`src/rtl/cpu_pkg.sv`:
```
// Shared types for the core's memory stage: access sizes and load/store unit states.
package cpu_pkg;

  typedef enum logic [1:0] {
    LSU_BYTE = 2'b00,
    LSU_HALF = 2'b01,
    LSU_WORD = 2'b10,
    LSU_RSVD = 2'b11
  } lsu_size_e;

  typedef enum logic [2:0] {
    IDLE,
    LOAD,
    STORE,
    RMW_RD,
    RMW_WR,
    RESP
  } lsu_state_e;

endpackage

```
`src/rtl/lsu_align.sv`:
```
// Byte-lane logic for the load/store unit: alignment check on the incoming request,
// load lane extraction with extension, and sub-word merge into a read-back word.
module lsu_align
  import cpu_pkg::*;
(
  input  lsu_size_e   chk_size_i,
  input  logic [1:0]  chk_off_i,
  output logic        misaligned_o,
  input  lsu_size_e   size_i,
  input  logic [1:0]  off_i,
  input  logic        unsigned_i,
  input  logic [31:0] load_word_i,
  output logic [31:0] load_data_o,
  input  logic [31:0] merge_word_i,
  input  logic [31:0] wdata_i,
  output logic [31:0] merged_o
);

  logic [7:0]  byteLane;
  logic [15:0] halfLane;

  always_comb begin
    case (chk_size_i)
      LSU_BYTE: misaligned_o = 1'b0;
      LSU_HALF: misaligned_o = chk_off_i[0];
      LSU_WORD: misaligned_o = (chk_off_i != 2'b00);
      default:  misaligned_o = 1'b1;
    endcase
  end

  // Little-endian lanes: byte n lives in bits [8n +: 8].
  always_comb begin
    byteLane = load_word_i[8*off_i +: 8];
    halfLane = load_word_i[16*off_i[1] +: 16];
    case (size_i)
      LSU_BYTE: load_data_o = unsigned_i ? {24'b0, byteLane} : {{24{byteLane[7]}}, byteLane};
      LSU_HALF: load_data_o = unsigned_i ? {16'b0, halfLane} : {{16{halfLane[15]}}, halfLane};
      default:  load_data_o = load_word_i;
    endcase
  end

  always_comb begin
    merged_o = merge_word_i;
    case (size_i)
      LSU_BYTE: merged_o[8*off_i +: 8]       = wdata_i[7:0];
      LSU_HALF: merged_o[16*off_i[1] +: 16]  = wdata_i[15:0];
      default:  merged_o                     = wdata_i;
    endcase
  end

endmodule

```
`src/rtl/dmem_lsu.sv`:
```
// Load/store unit in front of a word-only, combinational-read data memory.
// Sub-word stores are done as read-modify-write; bad requests get an error response.
module dmem_lsu
  import cpu_pkg::*;
#(
  parameter int ADDR_WIDTH = 32,
  parameter int DATA_WIDTH = 32
) (
  input  logic                  clk_i,
  input  logic                  rst_i,
  input  logic                  req_i,
  input  logic                  we_i,
  input  logic [1:0]            size_i,
  input  logic                  unsigned_i,
  input  logic [ADDR_WIDTH-1:0] addr_i,
  input  logic [DATA_WIDTH-1:0] wdata_i,
  output logic                  gnt_o,
  output logic                  rvalid_o,
  output logic [DATA_WIDTH-1:0] rdata_o,
  output logic                  err_o,
  output logic                  mem_en_o,
  output logic                  mem_we_o,
  output logic [ADDR_WIDTH-1:0] mem_addr_o,
  output logic [DATA_WIDTH-1:0] mem_wdata_o,
  input  logic [DATA_WIDTH-1:0] mem_rdata_i
);

  lsu_state_e            state_q, state_d;
  logic                  we_q;
  lsu_size_e             size_q;
  logic                  uns_q;
  logic [ADDR_WIDTH-1:0] addr_q;
  logic [DATA_WIDTH-1:0] wdata_q;
  logic [DATA_WIDTH-1:0] buf_q;
  logic [DATA_WIDTH-1:0] rdata_q;
  logic                  err_q;

  lsu_size_e             reqSize;
  logic                  reqMisaligned;
  logic [DATA_WIDTH-1:0] loadData;
  logic [DATA_WIDTH-1:0] mergedWord;
  logic [ADDR_WIDTH-1:0] wordAddr;

  assign reqSize  = lsu_size_e'(size_i);
  assign wordAddr = {addr_q[ADDR_WIDTH-1:2], 2'b00};

  lsu_align u_align (
    .chk_size_i   (reqSize),
    .chk_off_i    (addr_i[1:0]),
    .misaligned_o (reqMisaligned),
    .size_i       (size_q),
    .off_i        (addr_q[1:0]),
    .unsigned_i   (uns_q),
    .load_word_i  (mem_rdata_i),
    .load_data_o  (loadData),
    .merge_word_i (buf_q),
    .wdata_i      (wdata_q),
    .merged_o     (mergedWord)
  );

  assign gnt_o    = (state_q == IDLE);
  assign rvalid_o = (state_q == RESP);
  assign rdata_o  = rdata_q;
  assign err_o    = err_q;

  always_comb begin
    state_d = state_q;
    case (state_q)
      IDLE: begin
        if (req_i) begin
          if (reqMisaligned)          state_d = RESP;
          else if (!we_i)             state_d = LOAD;
          else if (reqSize == LSU_WORD) state_d = STORE;
          else                        state_d = RMW_RD;
        end
      end
      LOAD, STORE, RMW_WR: state_d = RESP;
      RMW_RD:              state_d = RMW_WR;
      RESP:                state_d = IDLE;
      default:             state_d = IDLE;
    endcase
  end

  // Memory side is driven purely from state and latched request fields.
  always_comb begin
    mem_en_o    = 1'b0;
    mem_we_o    = 1'b0;
    mem_addr_o  = '0;
    mem_wdata_o = '0;
    case (state_q)
      LOAD, RMW_RD: begin
        mem_en_o   = 1'b1;
        mem_addr_o = wordAddr;
      end
      STORE: begin
        mem_en_o    = 1'b1;
        mem_we_o    = 1'b1;
        mem_addr_o  = wordAddr;
        mem_wdata_o = wdata_q;
      end
      RMW_WR: begin
        mem_en_o    = 1'b1;
        mem_we_o    = 1'b1;
        mem_addr_o  = wordAddr;
        mem_wdata_o = mergedWord;
      end
      default: ;
    endcase
  end

  always_ff @(posedge clk_i or posedge rst_i) begin
    if (rst_i) begin
      state_q <= IDLE;
      we_q    <= 1'b0;
      size_q  <= LSU_BYTE;
      uns_q   <= 1'b0;
      addr_q  <= '0;
      wdata_q <= '0;
      buf_q   <= '0;
      rdata_q <= '0;
      err_q   <= 1'b0;
    end else begin
      state_q <= state_d;
      if (state_q == IDLE && req_i) begin
        we_q    <= we_i;
        size_q  <= reqSize;
        uns_q   <= unsigned_i;
        addr_q  <= addr_i;
        wdata_q <= wdata_i;
      end
      if (state_q == RMW_RD) buf_q <= mem_rdata_i;
      // Response registers only change on entry to RESP; only IDLE->RESP is an error.
      if (state_d == RESP && state_q != RESP) begin
        rdata_q <= (state_q == LOAD) ? loadData : '0;
        err_q   <= (state_q == IDLE);
      end
    end
  end

endmodule

```
`config.mk`:
```
export PLATFORM = asap7
export DESIGN_NAME = dmem_lsu
export DESIGN_NICKNAME = d
export VERILOG_FILES = /design/src/rtl/cpu_pkg.sv /design/src/rtl/lsu_align.sv /design/src/rtl/dmem_lsu.sv
export SDC_FILE = /design/constraint.sdc
export NUM_CORES = 1
export LEC_CHECK = 0
export CAP_MARGIN = 20
export CELL_PAD_IN_SITES_DETAIL_PLACEMENT = 1
export CELL_PAD_IN_SITES_GLOBAL_PLACEMENT = 1
export CORE_ASPECT_RATIO = 0.5
export CORE_MARGIN = 1.2
export CORE_UTILIZATION = 50
export CORNER = TC
export CTS_CLUSTER_DIAMETER = 40
export DETAILED_ROUTE_END_ITERATION = 10
export DONT_BUFFER_PORTS = 1
export PLACE_DENSITY = 0.88
export SYNTH_ARGS = -nofsm -noshare
export SYNTH_HDL_FRONTEND = slang
export SYNTH_HIERARCHICAL = 1
export SYNTH_MINIMUM_KEEP_SIZE = 0
export SYNTH_SLANG_ARGS = --single-unit
```
`constraint.sdc`:
```
# times in ps, capacitances in fF
create_clock -name clk_i -period 509 [get_ports clk_i]
set_input_delay 25.45 -clock clk_i [delete_from_list [all_inputs] [get_ports clk_i]]
set_output_delay 25.45 -clock clk_i [all_outputs]
set_load 0.5 [all_outputs]
```
# == Yosys cells after proc, flatten, opt, wreduce, memory -nomap -nowiden ==
# Cells that the tools add are included.
# classes
shifts,6
reduce_logical,9
n_eq_ne,10
add_sub_neg,2
n_mux,17
# op_table
op,count
32-bit one-hot mux with 2 select lines,3
32-bit 2-to-1 mux,4
5-bit negator with 34-bit output,2
32-bit bitwise mux,2
"16-bit by 34-bit variable shift with 32-bit output, first input constant",1
"8-bit by 34-bit variable shift with 32-bit output, first input constant",1
16-bit by 34-bit variable part select with 32-bit output,1
8-bit by 34-bit variable part select with 32-bit output,1
32-bit by 6-bit variable part select with 16-bit output,1
32-bit by 6-bit variable part select with 8-bit output,1
"3-bit equality test, second input constant",3
3-bit one-hot mux with 3 select lines,1
"3-bit by 2-bit equality test with 1-bit output, second input constant",2
3-bit 2-to-1 mux,2
"2-bit by 1-bit equality test with 1-bit output, second input constant",2
2-bit zero test,2
4-bit OR reduction,1
"3-bit by 1-bit equality test with 1-bit output, second input constant",1
3-bit zero test,1
1-bit 2-to-1 mux,3
"3-bit inequality test, second input constant",1
1-bit one-hot mux with 3 select lines,1
3-bit OR reduction,1
"2-bit equality test, second input constant",1
other kinds (4),5
# totals
output_inout_bits,101
regBits,135
input_bits,103

# == Logic depth before layout (Yosys ltp) ==
# Gate-level depths: netlist (run 1).
# depth
depth_word,8
ltp_mapped,10
depth_no_buf,7

# == Cells and area by module ==
# The synthesis (run 1) kept the hierarchy.
# modules_own_cells
module,seq_area_each_um2,cells_each,instances,area_per_inst_um2
dmem_lsu,51.176,751,1,104.393
lsu_align,0.000,221,1,23.168

# == Worst setup path after synthesis (run 1) ==
# OpenSTA, ideal clock, no wires.
# synth_timing
path_type,register to register
from,reg size_q[1]
to,reg rdata_q[5] (netlist: rdata_o[5])
setup_ps,8.7
required_ps,500.3
slack_ps,226.8
stages_incl_launch_ff,10
arrival_time_ps,273.5
path_cell_list,DFFASRHQNx1 -> INVx1 -> BUFx6f -> INVx4 -> AND2x2 -> OA21x2 -> BUFx2 -> AO222x2 -> AND2x2 -> OR3x1
# synth_between
elab_chain_cells,3
elab_cells_between_ends,4
classes_between,1 x eq/ne; 2 x mux; 1 x reduce/logical
# synth_rtl
item,line_no,source
start: declaration,dmem_lsu.sv:30,lsu_size_e size_q;
start signal: assignment,dmem_lsu.sv:126,size_q <= reqSize;
2-bit by 1-bit equality test with 1-bit output / 2-bit zero test (equally long branches),lsu_align.sv:35,case (size_i)
32-bit one-hot mux with 2 select lines *,lsu_align.sv:35,
via loadData[5],dmem_lsu.sv:40,logic [DATA_WIDTH-1:0] loadData;
32-bit 2-to-1 mux *,dmem_lsu.sv:134,rdata_q <= (state_q == LOAD) ? loadData : '0;
end signal: assignment,dmem_lsu.sv:134,
end: declaration,dmem_lsu.sv:35,logic [DATA_WIDTH-1:0] rdata_q;
# Mark *: on every way through the listed nets, which the timed path passes. The rest lies on a longest branch.
# A chain may end at the register's enable or synchronous reset.

# == Final worst setup path (run 1) ==
# layout_timing
from,reg size_q[1]
to,out mem_wdata_o[16]
# layout_between
elab_chain_cells,3
elab_cells_between_ends,4
classes_between,1 x eq/ne; 2 x mux; 1 x reduce/logical
# layout_rtl
item,line_no,source
2-bit by 1-bit equality test with 1-bit output / 2-bit zero test (equally long branches),lsu_align.sv:44,case (size_i)
32-bit one-hot mux with 2 select lines *,lsu_align.sv:44,
via mergedWord[16],dmem_lsu.sv:41,logic [DATA_WIDTH-1:0] mergedWord;
32-bit one-hot mux with 2 select lines *,dmem_lsu.sv:90,case (state_q)
end: declaration,dmem_lsu.sv:24,"output logic [DATA_WIDTH-1:0] mem_wdata_o,"
# Marks and branches as above.

==> results of run 1 <==
[cells in the final DEF (no fill, tap or decap), types with 32 or more instances in the layout]
cell type | netlist | layout
DFFASRHQNx1 | 135 | 135
NOR2x1 | 33 | 33
NAND2x1 | 65 | 65
AO21x1 | 102 | 102
TIEHIx1 | 1 | 135
OA211x2 | 32 | 32
AO32x1 | 68 | 68
BUFx2 | 68 | 322
INVx1 | 114 | 112
OA21x2 | 118 | 118
AND2x2 | 87 | 87
OR3x1 | 35 | 35
[worst max-delay path: cells and delay by family (launching register included)]
kind                   cells  cell delay [ps]
and+or+nand+nor            1               53
buffers and inverters      2               92
AOI/OAI and AO/OA          3              133
DFF                        1               61
[kinds of logic (layout without fill, tap and decap cells)]
kind of cell	after synthesis	in the layout	share of synthesized area [%]
compound gates	369	369	31.7
simple gates	255	255	17.8
buf+inv	209	477	10.1
flops	135	135	40.1
other cells	2	137	0.0686
xor+xnor	2	2	0.251
[area by class of cell]
class | count | share of cell area, %
sequential | 135 | 32.1
clock inverter | 10 | 0.540
timing repair buffer | 330 | 15.4
inverter | 115 | 3.22
tie | 137 | 3.76
multi-input combinational | 626 | 39.8
clock buffer | 22 | 3.71
tap | 82 | 1.50
[synth_stat cells, types with 5 or more instances]
cell and instances:
OR3x1 35, INVx1 114, AO21x1 102, AO32x1 68, NOR2x1 33, AO222x2 28
AO221x1 10, AND2x2 87, AND3x1 24, AO22x1 8, BUFx2 68, OA211x2 32
AND4x1 5, BUFx3 15, NAND2x1 65, DFFASRHQNx1 135, BUFx6f 9, OA21x2 118
[per-stage QoR]
step	hold WS [ps]	total power, mW	util, %
5_1_grt	-0.585	2.41	63.9
2_1_floorplan	27.3	1.63	-
3_5_place_dp	27.9	1.72	51.9
4_1_cts	-16.9	2.27	61.3
3_3_place_gp	27.6	1.70	51.9
6_report	-0.704	2.36	63.9
[path summary, 6_finish.rpt]
kind | start | endpoint | slack [ps] | depth (start not counted)
setup / recovery | size_q[1]$_DFFE_PP0P_ | mem_wdata_o[16] | 48 | 6
hold / removal | wdata_i[18] | wdata_q[18]$_DFFE_PP0P_ | -0.7 | 4
setup reg to reg | size_q[1]$_DFFE_PP0P_ | rdata_o[9]$_DFFE_PP0P_ | 107 | 7
hold reg to reg | err_o$_DFFE_PP0P_ | err_o$_DFFE_PP0P_ | 73 | 2
max in group asynchronous | rst_i | wdata_q[0]$_DFFE_PP0P_ | 337 | 6
min in group asynchronous | rst_i | rdata_o[31]$_DFFE_PP0P_ | 16 | 5
[power by group through the flow]
stage / Combinational, mW / Sequential [mW] / Clock, mW
floorplan: 1.06 / 0.574 / 0
global placement: 1.12 / 0.579 / 0
detailed placement: 1.14 / 0.582 / 0
CTS: 1.29 / 0.578 / 0.404
global route: 1.40 / 0.591 / 0.422
finish: 1.36 / 0.587 / 0.411
[metal layers]
metal | vias up | routed length, microns
M6 | 0 | 4
M4 | 292 | 753
M2 | 6623 | 1330
M7 | - | 0
M1 | 4078 | -
M5 | 4 | 300
M3 | 1509 | 2380
[what timing repair did]
action,in CTS,in global routing
gates resized for setup,0,0
hold buffers,229,90
hold endpoints to repair,180,90
[state kept, by name (all words and copies together) (netlist names)]
register,flops
addr_q,32
buf_q,32
err_o,1
rdata_o,32
size_q,2
state_q,3
uns_q,1
wdata_q,32
==> results.sh, run 1 <==
export IMPL_status="finished with violations"
export IMPL_violations="hold timing"
export IMPL_m2_usage_pct=30.5
export IMPL_dpl_hpwl_microns=2540
export IMPL_stdcell_area_sq_um=159
export IMPL_min_period_over_period_pct=90.7
export IMPL_cap_violations=0
export IMPL_power_leakage_nw=120
export IMPL_seq_area_sq_um=51.2
export IMPL_cts_max_level=4
export IMPL_power_switching_mw=0.935
export IMPL_p_int_mw=1.42
export IMPL_pwr_share_comb_pct=57.7
export IMPL_totalWireLength_microns=4760
export IMPL_numCtsBuffers=17
export IMPL_syn_area_sq_um=128
export IMPL_yosys_area_top_type="DFFASRHQNx1"
export IMPL_gr_total_overflow=0
export IMPL_vdd_drop_max_mv=6.04
export IMPL_final_hold_viol_count=2
export IMPL_drv_slew=0
export IMPL_routedWlPerCell_microns=3.27
export IMPL_numPortBuffers=0
export IMPL_dr_total_vias=12506
export IMPL_clockRootBuffer="BUFx8"
export IMPL_hold_worst_slack_ps=-0.704
export IMPL_rsz0062_at_grt="false"
export IMPL_grt_max_degree=99
export IMPL_arrival_ps=436
export IMPL_dr_pass1_iters=6
export IMPL_crit_chain="INVx2 > INVx4 > AND2x2 > OA21x2 > AO222x2 > AO32x1"
export IMPL_clk_latency_ps=83
export IMPL_diodes=0
export IMPL_yosys_register_bits=135
export IMPL_max_slew_margin_rel_pct=20.9
export IMPL_cts_tree="done"
export IMPL_fillers=1933
export IMPL_dp_cells=1106
export IMPL_top_usage_layer="M2"
export IMPL_grt_total_usage_pct=14.5
export IMPL_synth_cell_types=30
export IMPL_syn_avg_cell_area_sq_um=0.131
export IMPL_powerDensity_nw_per_um2=14800
export IMPL_dieArea_sq_um=342
export IMPL_cp_end_kind="output pin"
export IMPL_finClkSkew_ps=10.9
export IMPL_core_area_sq_um=249
export IMPL_seq_area_frac_synth_pct=40.1
export IMPL_critPathSlowestCell="DFFASRHQNx1"
export IMPL_switching_share_pct=39.7
export IMPL_remaining_drc_errors=0
export IMPL_die_w_microns=25.0
export IMPL_place_area_sq_um=129
export IMPL_finalSetupTns_ps=0
export IMPL_path_clk_slew_ps=14
export IMPL_fp_row_count=41
export IMPL_cts_path_max_buffers=2
export IMPL_final_nets=1465
export IMPL_fin_ws_ps=47.6
export IMPL_m4_usage_pct=5.47
export IMPL_synthTopCellsByArea="DFFASRHQNx1 40%, OA21x2 9.4%, AO21x1 7.0%"
export IMPL_cts_sinks=135
export IMPL_seqPwrFrac_pct=24.9
export IMPL_startpoint_type="register"
export IMPL_setup_viol=0
export IMPL_fin_cells=1457
export IMPL_crit_type="register to output pin"
export IMPL_gp_congestion=0.601
export IMPL_timing_fmax_ghz=2.17
export IMPL_slowest_delay_ps=61
export IMPL_m3_usage_pct=29.8
export IMPL_holdCritPathClass="input port to register"
export IMPL_min_period_ps=461
export IMPL_required_ps=484
export IMPL_start_util_pct=51.2
export IMPL_ys_warn_count=33
export IMPL_crit_fanout=27
export IMPL_drive_gt1_share_pct=46.5
export IMPL_area_growth_pct=24.9
export IMPL_power_share_clock_pct=17.4
export IMPL_ys_flop_type="DFFASRHQNx1"
export IMPL_postSynthCellCount=972
export IMPL_dr_first_iter_drc_count=376
export IMPL_antenna_left=0
export IMPL_post_cts_setup_buffer_count=0
export IMPL_die_y_microns=13.7
export IMPL_pre_cts_ws_ps=138
export IMPL_multi_input_area_sq_um=63.4
export IMPL_pin_count=204
export IMPL_grt_pass1_wl_microns=6190
export IMPL_async_flop_share_pct=100
export IMPL_worstMarginPinSlew_ps=253
export IMPL_yosys_area_top_type_share_pct=40.1
export IMPL_viasPerCell=8.58
export IMPL_grt_pass1_vias=10309
Note: power is estimated with default switching activity, not from simulation.
==> run 2, diff against run 1 <==
- CELL_PAD_IN_SITES_DETAIL_PLACEMENT: 1 -> not set
- CELL_PAD_IN_SITES_GLOBAL_PLACEMENT: 1 -> not set
- CORE_UTILIZATION: 50 -> 55
- PLACE_DENSITY: 0.88 -> 0.82
- clock period: 509 -> 420 ps (I/O delays scaled with it)
==> results.sh, run 2 (same netlist as run 1, synthesis figures left out) <==
export IMPL_status="complete, no violations"
export IMPL_clockRootBuffer="BUFx8"
export IMPL_remaining_drc_errors=0
export IMPL_final_common_cell="BUFx2"
export IMPL_place_area_sq_um=130
export IMPL_post_cts_setup_buffer_count=0
export IMPL_worstMarginPinSlew_ps=232
export IMPL_rsz0062_at_grt="false"
export IMPL_setup_viol=0
export IMPL_finalSetupTns_ps=0
export IMPL_pin_count=204
export IMPL_p_int_mw=1.76
export IMPL_grt_max_degree=81
export IMPL_min_period_over_period_pct=99.6
export IMPL_fin_ws_ps=1.63
export IMPL_cap_violations=0
export IMPL_area_growth_pct=29.6
export IMPL_min_period_ps=418
export IMPL_fp_row_count=39
export IMPL_crit_type="register to output pin"
export IMPL_cts_path_max_buffers=2
export IMPL_numPortBuffers=0
export IMPL_finClkSkew_ps=6.74
export IMPL_die_w_microns=23.9
export IMPL_required_ps=399
export IMPL_timing_fmax_ghz=2.39
export IMPL_cts_tree="done"
export IMPL_totalWireLength_microns=4110
export IMPL_grt_total_usage_pct=14.0
export IMPL_seq_area_sq_um=51.2
export IMPL_dpl_hpwl_microns=2450
export IMPL_power_leakage_nw=127
export IMPL_hold_worst_slack_ps=2.59
export IMPL_antenna_left=0
export IMPL_routedWlPerCell_microns=2.69
export IMPL_viasPerCell=8.10
export IMPL_switching_share_pct=38.1
export IMPL_crit_fanout=25
export IMPL_power_total_mw=2.85
export IMPL_gr_total_overflow=0
export IMPL_dr_first_iter_drc_count=532
export IMPL_vdd_drop_max_mv=9.62
export IMPL_drv_slew=0
export IMPL_pwr_share_comb_pct=57.4
export IMPL_grt_pass1_wl_microns=5560
export IMPL_drive_gt1_share_pct=49.3
export IMPL_seqPwrFrac_pct=24.6
export IMPL_fin_cells=1528
export IMPL_dp_cells=1111
export IMPL_core_area_sq_um=226
export IMPL_diodes=0
export IMPL_holdCritPathClass="input port to register"
export IMPL_start_util_pct=56.4
export IMPL_dr_pass1_iters=4
export IMPL_most_common_layout_cells="385 x BUFx2, 135 x DFFASRHQNx1, 135 x TIEHIx1"
export IMPL_stdcell_area_sq_um=165
export IMPL_arrival_ps=397
export IMPL_die_y_microns=13.2
export IMPL_cp_end_kind="output pin"
export IMPL_final_hold_viol_count=0
export IMPL_grt_pass1_vias=10000
export IMPL_dieArea_sq_um=315
export IMPL_path_clk_slew_ps=13
export IMPL_gp_congestion=0.594
export IMPL_final_nets=1540
export IMPL_pre_cts_ws_ps=84.5
export IMPL_startpoint_type="register"
export IMPL_clk_latency_ps=80
export IMPL_dr_total_vias=12372
export IMPL_fillers=1017
export IMPL_max_slew_margin_rel_pct=27.5
export IMPL_post_route_util_pct=73.1
export IMPL_power_switching_mw=1.09
export IMPL_cts_max_level=4
export IMPL_multi_input_area_sq_um=63.4
export IMPL_power_share_clock_pct=18.0
export IMPL_powerDensity_nw_per_um2=17200
export IMPL_numCtsBuffers=17
export IMPL_cts_sinks=135
## run 2: changes by cell type in the layout (fill, tap and decap cells not counted), moves of 2 or more
| cell | before | now |
|---|---|---|
| BUFx6f | 1 | 3 |
| BUFx3 | 8 | 16 |
| BUFx10 | 3 | 5 |
| BUFx2 | 322 | 385 |
## run 2: path summary, 6_finish.rpt
kind	start	depth (start not counted)	slack (ps)	endpoint
setup / recovery	size_q[0]$_DFFE_PP0P_	7	2	mem_wdata_o[4]
hold / removal	mem_rdata_i[9]	3	3	rdata_o[9]$_DFFE_PP0P_
setup reg to reg	size_q[0]$_DFFE_PP0P_	8	54	rdata_o[4]$_DFFE_PP0P_
hold reg to reg	err_o$_DFFE_PP0P_	2	71	err_o$_DFFE_PP0P_
max in group asynchronous	rst_i	6	308	wdata_q[11]$_DFFE_PP0P_
min in group asynchronous	rst_i	6	24	addr_q[5]$_DFFE_PP0P_
## run 2: per-layer routing
| layer | up-vias | global-route usage [%] | wire [microns] |
|---|---|---|---|
| M1 | 4228 | - | - |
| M2 | 6266 | 30.0 | 1080 |
| M3 | 1553 | 26.9 | 1940 |
| M4 | 316 | 6.93 | 775 |
| M5 | 9 | 5.37 | 293 |
| M6 | 0 | 0 | 16 |
| M7 | - | 0 | 0 |
## run 2: cell type report
cell class,instances,share of cell area [%]
well taps,78,1.38
inverters,115,3.12
flip-flops and latches,135,31.0
repair buffers,405,18.3
tie cells,137,3.62
clock inverters,9,0.450
clock buffers,23,3.85
multi-input cells,626,38.4
## run 2: timing repair
item                                    in CTS  in global routing
hold buffers                               229                156
endpoints found under the hold margin      193                 94
endpoints found under the setup margin       0                  8
## run 2: critical path, stage by stage, from the launching register on
cell and delay, ps:
DFFASRHQNx1 58, INVx1 35, BUFx6f 37, INVx1 23, AO21x1 51, NAND2x2 50, AO21x1 29, AO32x1 27
## run 2: power by group through the flow
stage,sequential [mW],clock (mW),combinational (mW)
detailed placement,0.704,0,1.38
finish,0.703,0.513,1.64
floorplan,0.695,0,1.28
CTS,0.698,0.511,1.56
global route,0.710,0.528,1.69
global placement,0.701,0,1.36
